### config.mk
export PLATFORM = asap7
export DESIGN_NAME = multi_ch_accum
export DESIGN_NICKNAME = d
export VERILOG_FILES = /design/src/rtl/multi_ch_accum.sv
export SDC_FILE = /design/constraint.sdc
export NUM_CORES = 1
export LEC_CHECK = 0
export ABC_CLOCK_PERIOD_IN_PS = 1005
export BUFFER_PORTS_ARGS = -buffer_cell BUFx2_ASAP7_75t_R
export CAP_MARGIN = 25
export CORE_UTILIZATION = 60
export CORNER = WC
export DETAILED_ROUTE_END_ITERATION = 12
export PLACE_DENSITY = 0.81
export SYNTH_ARGS = -nofsm -noshare
export SYNTH_HDL_FRONTEND = slang
export SYNTH_SLANG_ARGS = --single-unit
### constraint.sdc
# times in ps, capacitances in fF
create_clock -name CLK -period 1005 [get_ports CLK]
set_input_delay 100.5 -clock CLK [delete_from_list [all_inputs] [get_ports CLK]]
set_output_delay 100.5 -clock CLK [all_outputs]
set_load 5 [all_outputs]
### src/rtl/multi_ch_accum.sv
// multi_ch_accum: multi-channel triggered accumulator.
// An enable pulse latches an addend, a target channel and an arithmetic mode, waits
// WAIT_CYCLES cycles, then adds the addend into that channel (wrapping or saturating).
// One channel's bit window drives the LEDs; a second selector gives full-width readback.
module multi_ch_accum #(
    parameter int unsigned WIDTH       = 32,
    parameter int unsigned NCH         = 4,
    parameter int unsigned WAIT_CYCLES = 1,
    parameter int unsigned LED_LSB     = 16,
    parameter int unsigned LED_W       = 8,
    localparam int unsigned CW         = (NCH > 1) ? $clog2(NCH) : 1
) (
    input  logic             CLK,
    input  logic             RST_N,
    input  logic             enable,
    input  logic [CW-1:0]    ch_sel,
    input  logic [WIDTH-1:0] value,
    input  logic             sat_mode,
    input  logic             clr,
    input  logic [CW-1:0]    clr_ch,
    input  logic [CW-1:0]    led_ch,
    input  logic [CW-1:0]    rd_ch,
    output logic [LED_W-1:0] led,
    output logic [WIDTH-1:0] rd_data,
    output logic             busy,
    output logic             done,
    output logic [NCH-1:0]   ovf
);

    // The wait counter only ever holds values up to WAIT_CYCLES-1.
    localparam int unsigned WCW = (WAIT_CYCLES > 1) ? $clog2(WAIT_CYCLES) : 1;

    typedef enum logic [1:0] {
        StIdle = 2'd0,
        StWait = 2'd1,
        StAcc  = 2'd2
    } state_t;

    state_t           r_state;
    logic [WCW-1:0]   r_wait_cnt;
    logic [WIDTH-1:0] r_value;
    logic [CW-1:0]    r_ch;
    logic             r_sat;
    logic             r_done;

    logic [WIDTH-1:0] r_count [NCH];
    logic [NCH-1:0]   r_ovf;

    logic             w_add;
    logic [WIDTH-1:0] w_sel_count;
    logic [WIDTH:0]   w_sum;
    logic             w_carry;
    logic [WIDTH-1:0] w_result;

    // Control FSM: latch the request in idle, count down the wait, pulse done on the add.
    always_ff @(posedge CLK or negedge RST_N) begin
        if (!RST_N) begin
            r_state    <= StIdle;
            r_wait_cnt <= '0;
            r_value    <= '0;
            r_ch       <= '0;
            r_sat      <= 1'b0;
            r_done     <= 1'b0;
        end else begin
            r_done <= 1'b0;
            unique case (r_state)
                StIdle: begin
                    if (enable) begin
                        r_value <= value;
                        r_ch    <= ch_sel;
                        r_sat   <= sat_mode;
                        if (WAIT_CYCLES == 0) begin
                            r_state <= StAcc;
                        end else begin
                            r_state    <= StWait;
                            r_wait_cnt <= WCW'(WAIT_CYCLES - 1);
                        end
                    end
                end
                StWait: begin
                    if (r_wait_cnt == '0) begin
                        r_state <= StAcc;
                    end else begin
                        r_wait_cnt <= r_wait_cnt - 1'b1;
                    end
                end
                StAcc: begin
                    r_done  <= 1'b1;
                    r_state <= StIdle;
                end
                default: r_state <= StIdle;
            endcase
        end
    end

    assign w_add = (r_state == StAcc);

    // Select the target channel's current count; an out-of-range index selects nothing.
    always_comb begin
        w_sel_count = '0;
        for (int i = 0; i < NCH; i++) begin
            if (r_ch == CW'(i)) begin
                w_sel_count = r_count[i];
            end
        end
    end

    // Unsigned add with carry out; saturate clamps to all-ones on carry.
    always_comb begin
        w_sum    = {1'b0, w_sel_count} + {1'b0, r_value};
        w_carry  = w_sum[WIDTH];
        w_result = (r_sat && w_carry) ? '1 : w_sum[WIDTH-1:0];
    end

    // Per-channel counts and sticky overflow; a clear on the same channel beats the add.
    always_ff @(posedge CLK or negedge RST_N) begin
        if (!RST_N) begin
            for (int i = 0; i < NCH; i++) begin
                r_count[i] <= '0;
            end
            r_ovf <= '0;
        end else begin
            for (int i = 0; i < NCH; i++) begin
                if (clr && (clr_ch == CW'(i))) begin
                    r_count[i] <= '0;
                    r_ovf[i]   <= 1'b0;
                end else if (w_add && (r_ch == CW'(i))) begin
                    r_count[i] <= w_result;
                    if (w_carry) begin
                        r_ovf[i] <= 1'b1;
                    end
                end
            end
        end
    end

    // Readback muxes; out-of-range selectors read as zero.
    always_comb begin
        led     = '0;
        rd_data = '0;
        for (int i = 0; i < NCH; i++) begin
            if (led_ch == CW'(i)) begin
                led = r_count[i][LED_LSB +: LED_W];
            end
            if (rd_ch == CW'(i)) begin
                rd_data = r_count[i];
            end
        end
    end

    assign busy = (r_state != StIdle);
    assign done = r_done;
    assign ovf  = r_ovf;

endmodule

==> impl_metrics.toml, run 1 <==
[status]
status = "finished clean"

[drt]
wl_m4_um = 610
dr.max_layer_used = "M5"
route.m3.wl_mm = 2.406
wl_m2_mm = 1.416
antenna_left = 0
drt_pass1_iterations = 4
avgViaCountPerCell = 8.241
wl_per_cell_um = 2.507
drt-initial-drc-count = 491
remaining_drc_errors = 0
wl_mm = 4.521
vias = 14860

[sta]
whs_ps = 18.16
setup_tns_ps = 0
rsz0062_at_grt = "false"
period_share_pct = 93.66
max_slew_margin_pct = 20.18
slew_violations = 0
max_freq_ghz = 1.062
hold_viol = 0
finClkSkew_ps = 9.627
finalSetupViolCount = 0
worst_pin_slew_ps = 255.4
fin_crit_ps = 941.3

[finish]
layout.cells.non_filler = 1803
num_antenna_cells = 0
seqCellArea_sq_um = 64.44
area_growth_pct = 10.35
finalNetCount = 1706
multi_input_area_sq_um = 112.2
fillers = 1649
drive_gt1_share_pct = 28.87
final_area_sq_um = 211.4

[cts]
cts_tree = "done"
h-tree-depth = 4
cts_setup_buffers = 0
cts_hold_buf = 35
cts-root-buf = "BUFx4"
clock-sinks = 170
clock_latency_ps = 131
cts_made_buffers = 17
cts_buffer_depth = 2
clk_pin_slew_ps = 26
post_cts_resized = 0

[setup_path]
crit_buf_inv = 2
critPathKind = "register to register"
cp-end-kind = "register"
critPathLaunchType = "register"
worstPathRequired_ps = 1100
max_stage_delay_ps = 147
arrival_ps = 1036
crit_family = "compound AO/OA/AOI/OAI gates"
cp_max_fo = 17
crit_chain = "NAND2x1, OA211x2, OA21x2, INVx1, FAx1, NOR2x1, AO221x1, AO32x1, OA31x2, AO211x2, AO21x1, AO21x2, BUFx6f, AND3x1, OAI22x1"
slowest_stage = "DFFASRHQNx1"

[floorplan]
die_h_um = 19.87
initial_core_util_pct = 61.27
die_w_um = 19.87
num_io_pins = 91
core_area_sq_um = 312.7
rows = 65
dieArea_sq_um = 394.8

[placement]
hpwl_mm = 3.226
io_buffer_count = 90
dpl-instance-area_sq_um = 203.3
dp.cells = 1735
gp_congestion = 0.6131

[run]
drv_cap = 0

[logic_synthesis]
syn_area_per_cell_sq_um = 0.1353
netlist_instances = 1416
ys_async_sr_fraction_pct = 100.0
ys_ff_latch = 170
synth_area_sq_um = 191.6
ys_types = 43
yosysSeqAreaShare_pct = 33.63
ys_warn_count = 1
synth_flop_cell = "DFFASRHQNx1"

[power]
p_leak_nw = 2120
powerDensity_nw_per_um2 = 5227
p_total_mw = 1.105
ir_drop_uv = 1960

[global_routing]
track_usage_pct = 14.06
grt.overflow.total = 0
grt_pass1_wl_mm = 6.973
grt_max_degree = 88
grt_pass1_vias = 13420

[hold_path]
holdCritPathClass = "primary input to asynchronous set/reset pin"
[cells by family after synthesis]
family,Yosys count,share of synthesized area (%)
flops,170,33.63
buf+inv,243,7.792
simple gates,426,20.73
xor+xnor,58,4.870
compound gates,498,31.55
other cells,1,0.02283
fa+ha+maj,20,1.408
[where the power goes]
part	internal (mW)	switching, mW	leakage [nW]
combinational	0.314	0.372	1670
sequential	0.211	0.0672	344
clock	0.0723	0.0664	106
total	0.598	0.505	2120
[area by class of cell]
class / instances / area share (%)
clock buffer: 21 / 1.938
clock inverter: 11 / 0.6896
inverter: 148 / 3.069
multi-input combinational: 1002 / 53.08
sequential: 170 / 30.48
tap: 130 / 1.793
tie: 170 / 3.517
timing repair buffer: 151 / 5.434
[path summary, 6_finish.rpt]
path	startpoint	to	slack, ps	cells past startpoint
hold reg to reg	r_count[14]	r_count[14]	82	1
hold / removal	RST_N	r_value[10]	18	2
max in group asynchronous	RST_N	r_count[26]	769	3
min in group CLK	value[6]	r_value[6]	25	3
setup reg to reg	r_ch[1]	r_count[31]	64	15
setup / recovery	r_ch[1]	r_count[31]	64	15
[cells in the final DEF, fill, tap and decap left out, types with 4 or more instances in the layout]
| cell type | count |
|---|---|
| XNOR2x2 | 53 |
| AND2x4 | 16 |
| OAI22x1 | 96 |
| INVx6 | 6 |
| NOR2x1 | 113 |
| AO31x2 | 13 |
| AO32x1 | 7 |
| OA211x2 | 97 |
| BUFx10 | 17 |
| AND4x1 | 23 |
| AND3x1 | 38 |
| OR3x1 | 28 |
| AOI211x1 | 9 |
| OR2x2 | 16 |
| BUFx8 | 4 |
| INVx1 | 147 |
| AO211x2 | 7 |
| BUFx3 | 5 |
| NAND2x1 | 123 |
| AOI21x1 | 17 |
| AO221x1 | 34 |
| MAJx2 | 19 |
| OA31x2 | 5 |
| DFFASRHQNx1 | 170 |
| TIEHIx1 | 170 |
| AND2x2 | 32 |
| NOR3x1 | 4 |
| BUFx2 | 140 |
| OR4x1 | 20 |
| AO21x1 | 153 |
| NAND3x1 | 5 |
| AO22x1 | 4 |
| OA21x2 | 31 |
| OAI21x1 | 19 |
[state kept, by name, summed over array words and instances, names as in the netlist]
signal   count
r_count    128
r_value     32
ovf          4
r_ch         2
r_state      2
done         1
r_sat        1
[through the flow]
stage                     worst slack, ps  util, %
after floorplan                     100.4        -
final                               63.69    67.61
after global routing                38.20    67.61
after CTS                           73.07    67.59
after detailed placement            75.07    64.99
after global placement              87.44    64.99
[synthesized netlist by cell type, types with 23 or more instances]
cell	n	area, sq um
INVx1	148	6.474
BUFx2	74	5.395
OA21x2	31	3.164
XNOR2x2	53	8.500
AO221x1	34	4.957
OAI22x1	96	14.00
OA211x2	97	11.31
NAND2x1	123	10.76
AO21x1	156	13.65
OR3x1	28	2.449
NOR2x1	113	9.885
AND4x1	23	2.347
AND2x2	32	2.799
AND3x1	38	3.324
DFFASRHQNx1	170	64.44
[routing by layer]
| metal | GRT usage [%] | vias to the layer above |
|---|---|---|
| M1 | - | 5343 |
| M2 | 31.52 | 8204 |
| M3 | 31.40 | 1198 |
| M4 | 2.803 | 114 |
| M5 | 2.216 | 0 |
| M6 | 0 | 0 |
| M7 | 0 | - |
[worst reg2reg max path: stages, from the launching register on]
cell,delay (ps)
DFFASRHQNx1,147
NAND2x1,40
OA211x2,50
OA21x2,40
INVx1,21
FAx1,84
NOR2x1,35
AO221x1,52
AO32x1,64
OA31x2,46
AO211x2,50
AO21x1,43
AO21x2,86
BUFx6f,66
AND3x1,51
OAI22x1,31
Note: power is estimated with default switching activity, not from simulation.
==> run 2: changes to the inputs <==
--- a/config.mk
+++ b/config.mk
@@ -10,6 +10,7 @@
 export CAP_MARGIN = 25
 export CORE_UTILIZATION = 60
 export CORNER = WC
+export CTS_BUF_LIST = BUFx4_ASAP7_75t_R BUFx8_ASAP7_75t_R BUFx16f_ASAP7_75t_R
 export DETAILED_ROUTE_END_ITERATION = 12
 export PLACE_DENSITY = 0.81
 export SYNTH_ARGS = -nofsm -noshare
==> run 2 against run 1 <==
Net effect: utilization increased by 1.5 points; cell count is 2.1% higher; routed wire length grew 1.6%; clock power up 29%; sequential share of layout area is 0.65 points lower; fmax down 0.68%; cell area is 2.2% higher; combinational power about the same; die area did not move; clock skew grew 4.4 ps.
==> impl_metrics.toml, run 2 (same netlist as run 1, synthesis figures left out) <==
[hold_path]
holdCritPathClass = "primary input to asynchronous set/reset pin"

[placement]
gp_congestion = 0.6131
dp.cells = 1735
dpl-instance-area_sq_um = 203.3
io_buffer_count = 90
hpwl_mm = 3.226

[power]
comb_power_share_pct = 60.1
intPower_mw = 0.6331
swShare_pct = 44.70
powerDensity_nw_per_um2 = 5319
p_leak_nw = 2200
clockPowerShare_pct = 15.6
ir_drop_uv = 2273
sequentialPowerShare_pct = 24.3
switchingPower_mw = 0.5136

[floorplan]
num_io_pins = 91
die_h_um = 19.87
rows = 65
die_w_um = 19.87
dieArea_sq_um = 394.8
core_area_sq_um = 312.7
initial_core_util_pct = 61.27

[drt]
wl_m2_mm = 1.480
antenna_left = 0
remaining_drc_errors = 0
vias = 15090
drt-initial-drc-count = 477
route.m3.wl_mm = 2.463
drt_pass1_iterations = 4
avgViaCountPerCell = 8.198
wl_mm = 4.592
wl_per_cell_um = 2.494
dr.max_layer_used = "M6"
wl_m4_um = 560

[sta]
hold_viol = 0
finalSetupViolCount = 0
period_share_pct = 94.30
finClkSkew_ps = 14.03
slew_violations = 0
setup_tns_ps = 0
fin_crit_ps = 947.7
max_slew_margin_pct = 19.12
rsz0062_at_grt = "false"
max_freq_ghz = 1.055
worst_pin_slew_ps = 258.8

[global_routing]
grt_pass1_vias = 13600
grt_max_degree = 77
grt.overflow.total = 0
grt_pass1_wl_mm = 7.069
track_usage_pct = 14.26

[status]
status = "finished clean"

[finish]
final_common_cell = "BUFx2"
finalNetCount = 1744
final_cell_mix = "177 x BUFx2, 170 x DFFASRHQNx1, 170 x TIEHIx1"
largest_reg_flops = 128
fillers = 1634
drive_gt1_share_pct = 30.45
area_growth_pct = 12.75
largest_register = "r_count"
layout.cells.non_filler = 1841
num_antenna_cells = 0
final_area_sq_um = 216.0

[setup_path]
crit_chain = "NAND2x1, OA211x2, OA21x2, INVx1, FAx1, NOR2x1, AO221x1, AO32x1, OA31x2, AO211x2, AO21x1, AO21x2, BUFx6f, AND3x1, OAI22x1"
r2r_setup_slack_ps = 57
crit_buf_inv = 2
reg2reg_to = "r_count[31]"
critPathKind = "register to register"
cp-end-kind = "register"
cp_max_fo = 17
crit_family = "compound AO/OA/AOI/OAI gates"
max_stage_delay_ps = 146
critPathLaunchType = "register"
slowest_stage = "DFFASRHQNx1"
worstPathRequired_ps = 1131
reg2regPathDepth = 15
rr_startpoint = "r_ch[1]"
arrival_ps = 1074

[cts]
clk_pin_slew_ps = 23
clock_latency_ps = 166
cts-root-buf = "BUFx4"
cts_buffer_depth = 2
h-tree-depth = 4
cts_tree = "done"
clock-sinks = 170
cts_made_buffers = 17

[run]
drv_cap = 0
==> run 2: cell count changes in the layout (fill, tap and decap cells not counted), sizes merged <==
cell / change
INV: +1
BUF: +37
==> run 2: worst register-to-register path, stage by stage, from the launching register on <==
cell         delay (ps)
DFFASRHQNx1         146
NAND2x1              40
OA211x2              51
OA21x2               41
INVx1                22
FAx1                 87
NOR2x1               36
AO221x1              52
AO32x1               64
OA31x2               46
AO211x2              50
AO21x1               44
AO21x2               86
BUFx6f               65
AND3x1               51
OAI22x1              31
==> run 2: power groups by stage <==
stage | logic (mW) | clock network [mW] | registers, mW
2_1_floorplan | 0.606 | 0 | 0.268
3_3_place_gp | 0.668 | 0 | 0.279
3_5_place_dp | 0.675 | 0 | 0.280
4_1_cts | 0.682 | 0.180 | 0.278
5_1_grt | 0.715 | 0.186 | 0.282
6_report | 0.691 | 0.179 | 0.279
==> run 2: layout make-up <==
| type | instances | area (sq um) | share of cell area (%) |
|---|---|---|---|
| clock buffers | 20 | 5.759 | 2.666 |
| tie cells | 170 | 7.436 | 3.442 |
| inverters | 148 | 6.488 | 3.003 |
| clock inverters | 12 | 1.516 | 0.7019 |
| well taps | 130 | 3.791 | 1.755 |
| multi-input cells | 1002 | 112.2 | 51.95 |
| flip-flops and latches | 170 | 64.44 | 29.83 |
| repair buffers | 189 | 14.36 | 6.648 |
==> run 2: worst max-delay path by stage <==
stage	slack, ps	start	cells after the start	to
floorplan	100	r_ch[1]	19	r_count[64]
global placement	87	r_ch[1]	15	r_count[31]
detailed placement	75	r_ch[1]	15	r_count[31]
CTS	68	r_ch[1]	15	r_count[31]
global route	31	r_ch[1]	15	r_count[31]
finish	57	r_ch[1]	15	r_count[31]
==> run 2: timing repair <==
item	in CTS	in global routing
setup buffers	0	0
hold buffers	74	0
endpoints found under the hold margin	120	0
==> run 2: per-layer routing <==
| layer | vias to the layer above | global-route usage [%] |
|---|---|---|
| M2 | 8413 | 31.91 |
| M7 | - | 0 |
| M5 | 2 | 2.289 |
| M4 | 109 | 2.743 |
| M3 | 1149 | 31.93 |
| M6 | 0 | 0 |
| M1 | 5419 | - |
==> run 2: through the flow <==
step | worst slack [ps] | power (mW) | hold slack, ps | utilization, %
floorplan | 100.4 | 0.8744 | 72.25 | -
global placement | 87.44 | 0.9473 | 81.84 | 64.99
detailed placement | 75.07 | 0.9552 | 82.39 | 64.99
CTS | 68.42 | 1.140 | 7.704 | 69.08
global route | 31.43 | 1.183 | 5.701 | 69.08
finish | 57.27 | 1.149 | 13.71 | 69.08
==> run 3: changes to the inputs <==
--- a/config.mk
+++ b/config.mk
@@ -5,6 +5,7 @@
 export SDC_FILE = /design/constraint.sdc
 export NUM_CORES = 1
 export LEC_CHECK = 0
+export ABC_AREA = 1
 export ABC_CLOCK_PERIOD_IN_PS = 1005
 export BUFFER_PORTS_ARGS = -buffer_cell BUFx2_ASAP7_75t_R
 export CAP_MARGIN = 25
==> run 3 against run 2 <==
Net effect: area after synthesis is 0.56% higher; sequential share of layout area fell by 0.46 points; worst setup slack worse by 19 ps; synthesized cell count increased by 4.5%; combinational power down 6.2%; register-to-register slack worse by 19 ps; critical path type unchanged; highest routed layer is now M5; via count shrank 2.2%; die area is 0.50% higher; power fell by 5.8%.
==> impl_metrics.toml, run 3 <==
[sta]
finalSetupViolCount = 0
max_slew_margin_pct = 8.920
hold_viol = 0
setup_tns_ps = 0
worst_pin_slew_ps = 291.5
slew_violations = 0
period_share_pct = 96.15
max_freq_ghz = 1.035
fin_crit_ps = 966.3
rsz0062_at_grt = "false"
finClkSkew_ps = 15.64

[logic_synthesis]
synth_flop_cell = "DFFASRHQNx1"
synth_most_common_cell = "NAND2x1"
ys_async_sr_fraction_pct = 100.0
ys_warn_count = 1
syn_area_per_cell_sq_um = 0.1302
yosys.area.top_type_share_pct = 33.44
synthXorXnorAreaFrac_pct = 4.578
synth_simple_gate_area_share_pct = 22.29
synth-compound-area-share_pct = 31.31
synth_comb_area_leader = "compound AO/OA/AOI/OAI gates"
synth_fa_ha_area_share_pct = 0.3102
netlist_top_cells_count = "231 x NAND2x1, 227 x INVx1, 177 x OAI21x1"
yosys.area.top_type = "DFFASRHQNx1"
yosysSeqAreaShare_pct = 33.44
ys_top_cells_by_area = "DFFASRHQNx1 33%, OAI21x1 11%, NAND2x1 10%, NOR2x1 6.1%, OAI22x1 5.6%"
synth_area_sq_um = 192.7
netlist_instances = 1480
ys_ff_latch = 170
ys_types = 36

[finish]
largest_reg_flops = 128
drive_gt1_share_pct = 22.47
largest_register = "r_count"
layout.cells.non_filler = 1939
num_antenna_cells = 0
fillers = 1674
final_cell_mix = "231 x NAND2x1, 222 x INVx1, 177 x OAI21x1"
area_growth_pct = 13.88
finalNetCount = 1840
final_common_cell = "NAND2x1"

[floorplan]
rows = 66
initial_core_util_pct = 60.50
dieArea_sq_um = 396.8
core_area_sq_um = 318.5
num_io_pins = 91
die_w_um = 19.92
die_h_um = 19.92

[setup_path]
cp_max_fo = 16
critPathKind = "register to register"
worstPathRequired_ps = 1124
critPathLaunchType = "register"
r2r_setup_slack_ps = 39
reg2regPathDepth = 16
rr_startpoint = "r_ch[1]"
reg2reg_to = "r_count[114]"
arrival_ps = 1085
cp-end-kind = "register"

[drt]
wl_per_cell_um = 2.453
wl_mm = 4.756
avgViaCountPerCell = 7.614
drt-initial-drc-count = 351
drt_pass1_iterations = 6
remaining_drc_errors = 0
antenna_left = 0
vias = 14760

[global_routing]
grt.overflow.total = 0
grt_util_m3_pct = 30.56
grt_busiest_layer = "M2"
grt_pass1_vias = 13290
use_m4_pct = 5.021
grt_pass1_wl_mm = 7.254
grt_max_degree = 73
m2_usage_pct = 35.31
track_usage_pct = 14.96

[hold_path]
holdCritPathClass = "primary input to asynchronous set/reset pin"

[cts]
cts_setup_buffers = 0
clock-sinks = 170
cts_buffer_depth = 2
clk_pin_slew_ps = 23
cts_tree = "done"
cts-root-buf = "BUFx4"
cts_hold_buf = 71
cts_made_buffers = 17
clock_latency_ps = 166
h-tree-depth = 4

[placement]
gp_congestion = 0.6361
dp.cells = 1835
io_buffer_count = 90
hpwl_mm = 3.568

[run]
drv_cap = 0

[power]
switchingPower_mw = 0.5305
comb_power_share_pct = 59.8
ir_drop_uv = 2077
sequentialPowerShare_pct = 24.5
clockPowerShare_pct = 15.7
p_total_mw = 1.083
intPower_mw = 0.5499
powerDensity_nw_per_um2 = 4934
p_leak_nw = 2220
swShare_pct = 49.00

[status]
status = "finished clean"
[run 3: final cells by class]
cell class | instances | area, sq um | share of cell area [%]
Sequential cell | 170 | 64.44 | 29.37
Tap cell | 132 | 3.849 | 1.754
Clock buffer | 21 | 5.715 | 2.605
Multi-Input combinational cell | 1017 | 112.7 | 51.36
Clock inverter | 11 | 0.8748 | 0.3987
Tie cell | 170 | 7.436 | 3.389
Timing Repair Buffer | 187 | 14.14 | 6.445
Inverter | 231 | 10.26 | 4.678
[run 3: worst max-delay path by stage]
stage | startpoint | end | slack (ps) | depth (start not counted)
2_1_floorplan | r_ch[0] | r_count[60] | 273 | 19
6_report | r_ch[1] | r_count[114] | 39 | 16
5_1_grt | r_ch[1] | r_count[18] | 9 | 16
3_5_place_dp | r_ch[1] | r_count[18] | 62 | 16
3_3_place_gp | r_ch[0] | r_count[114] | 85 | 16
4_1_cts | r_ch[1] | r_count[18] | 53 | 16
[run 3: per-stage QoR]
stage / area, sq um / util [%] / hold WS [ps] / setup WS (ps)
6_report: 219.4 / 68.89 / 7.347 / 38.74
4_1_cts: 219.4 / 68.87 / 3.448 / 53.15
5_1_grt: 219.4 / 68.89 / 9.078 / 9.203
2_1_floorplan: 200.1 / - / 72.25 / 272.9
3_5_place_dp: 207.5 / 65.14 / 83.86 / 62.41
3_3_place_gp: 207.5 / 65.14 / 83.37 / 84.77
[run 3: kinds of logic after synthesis]
family / Yosys count
AOI/OAI and AO/OA: 500
and+or+nand+nor: 458
buffers and inverters: 292
DFF: 170
xor gates and xnor gates: 55
adders and majority gates: 4
other: 1
[run 3: power by group through the flow]
stage               Sequential [mW]  Combinational, mW  Clock (mW)
floorplan                     0.254              0.552           0
global placement              0.266              0.630           0
detailed placement            0.266              0.637           0
CTS                           0.264              0.642       0.170
global route                  0.268              0.674       0.176
finish                        0.265              0.648       0.170
[run 3: critical path: stages (launching register included)]
cell and delay (ps):
DFFASRHQNx1 148, BUFx2 83, NAND2x2 32, BUFx2 90, OAI21x1 35, OAI21x1 46, XNOR2x2 74, NOR2x1 36
NAND2x1 35, NOR2x1 26, OAI21x1 34, AOI21x1 35, OAI21x1 27, INVx2 60, BUFx6f 67, NOR3x1 55
OAI21x1 25
[run 3: per-layer routing]
metal	part of all wire [%]	wire [um]	up-vias
M7	0	0	-
M6	0	0	0
M5	1.7	81	0
M4	17	808	108
M3	50	2361	1291
M2	32	1505	8050
M1	-	-	5314
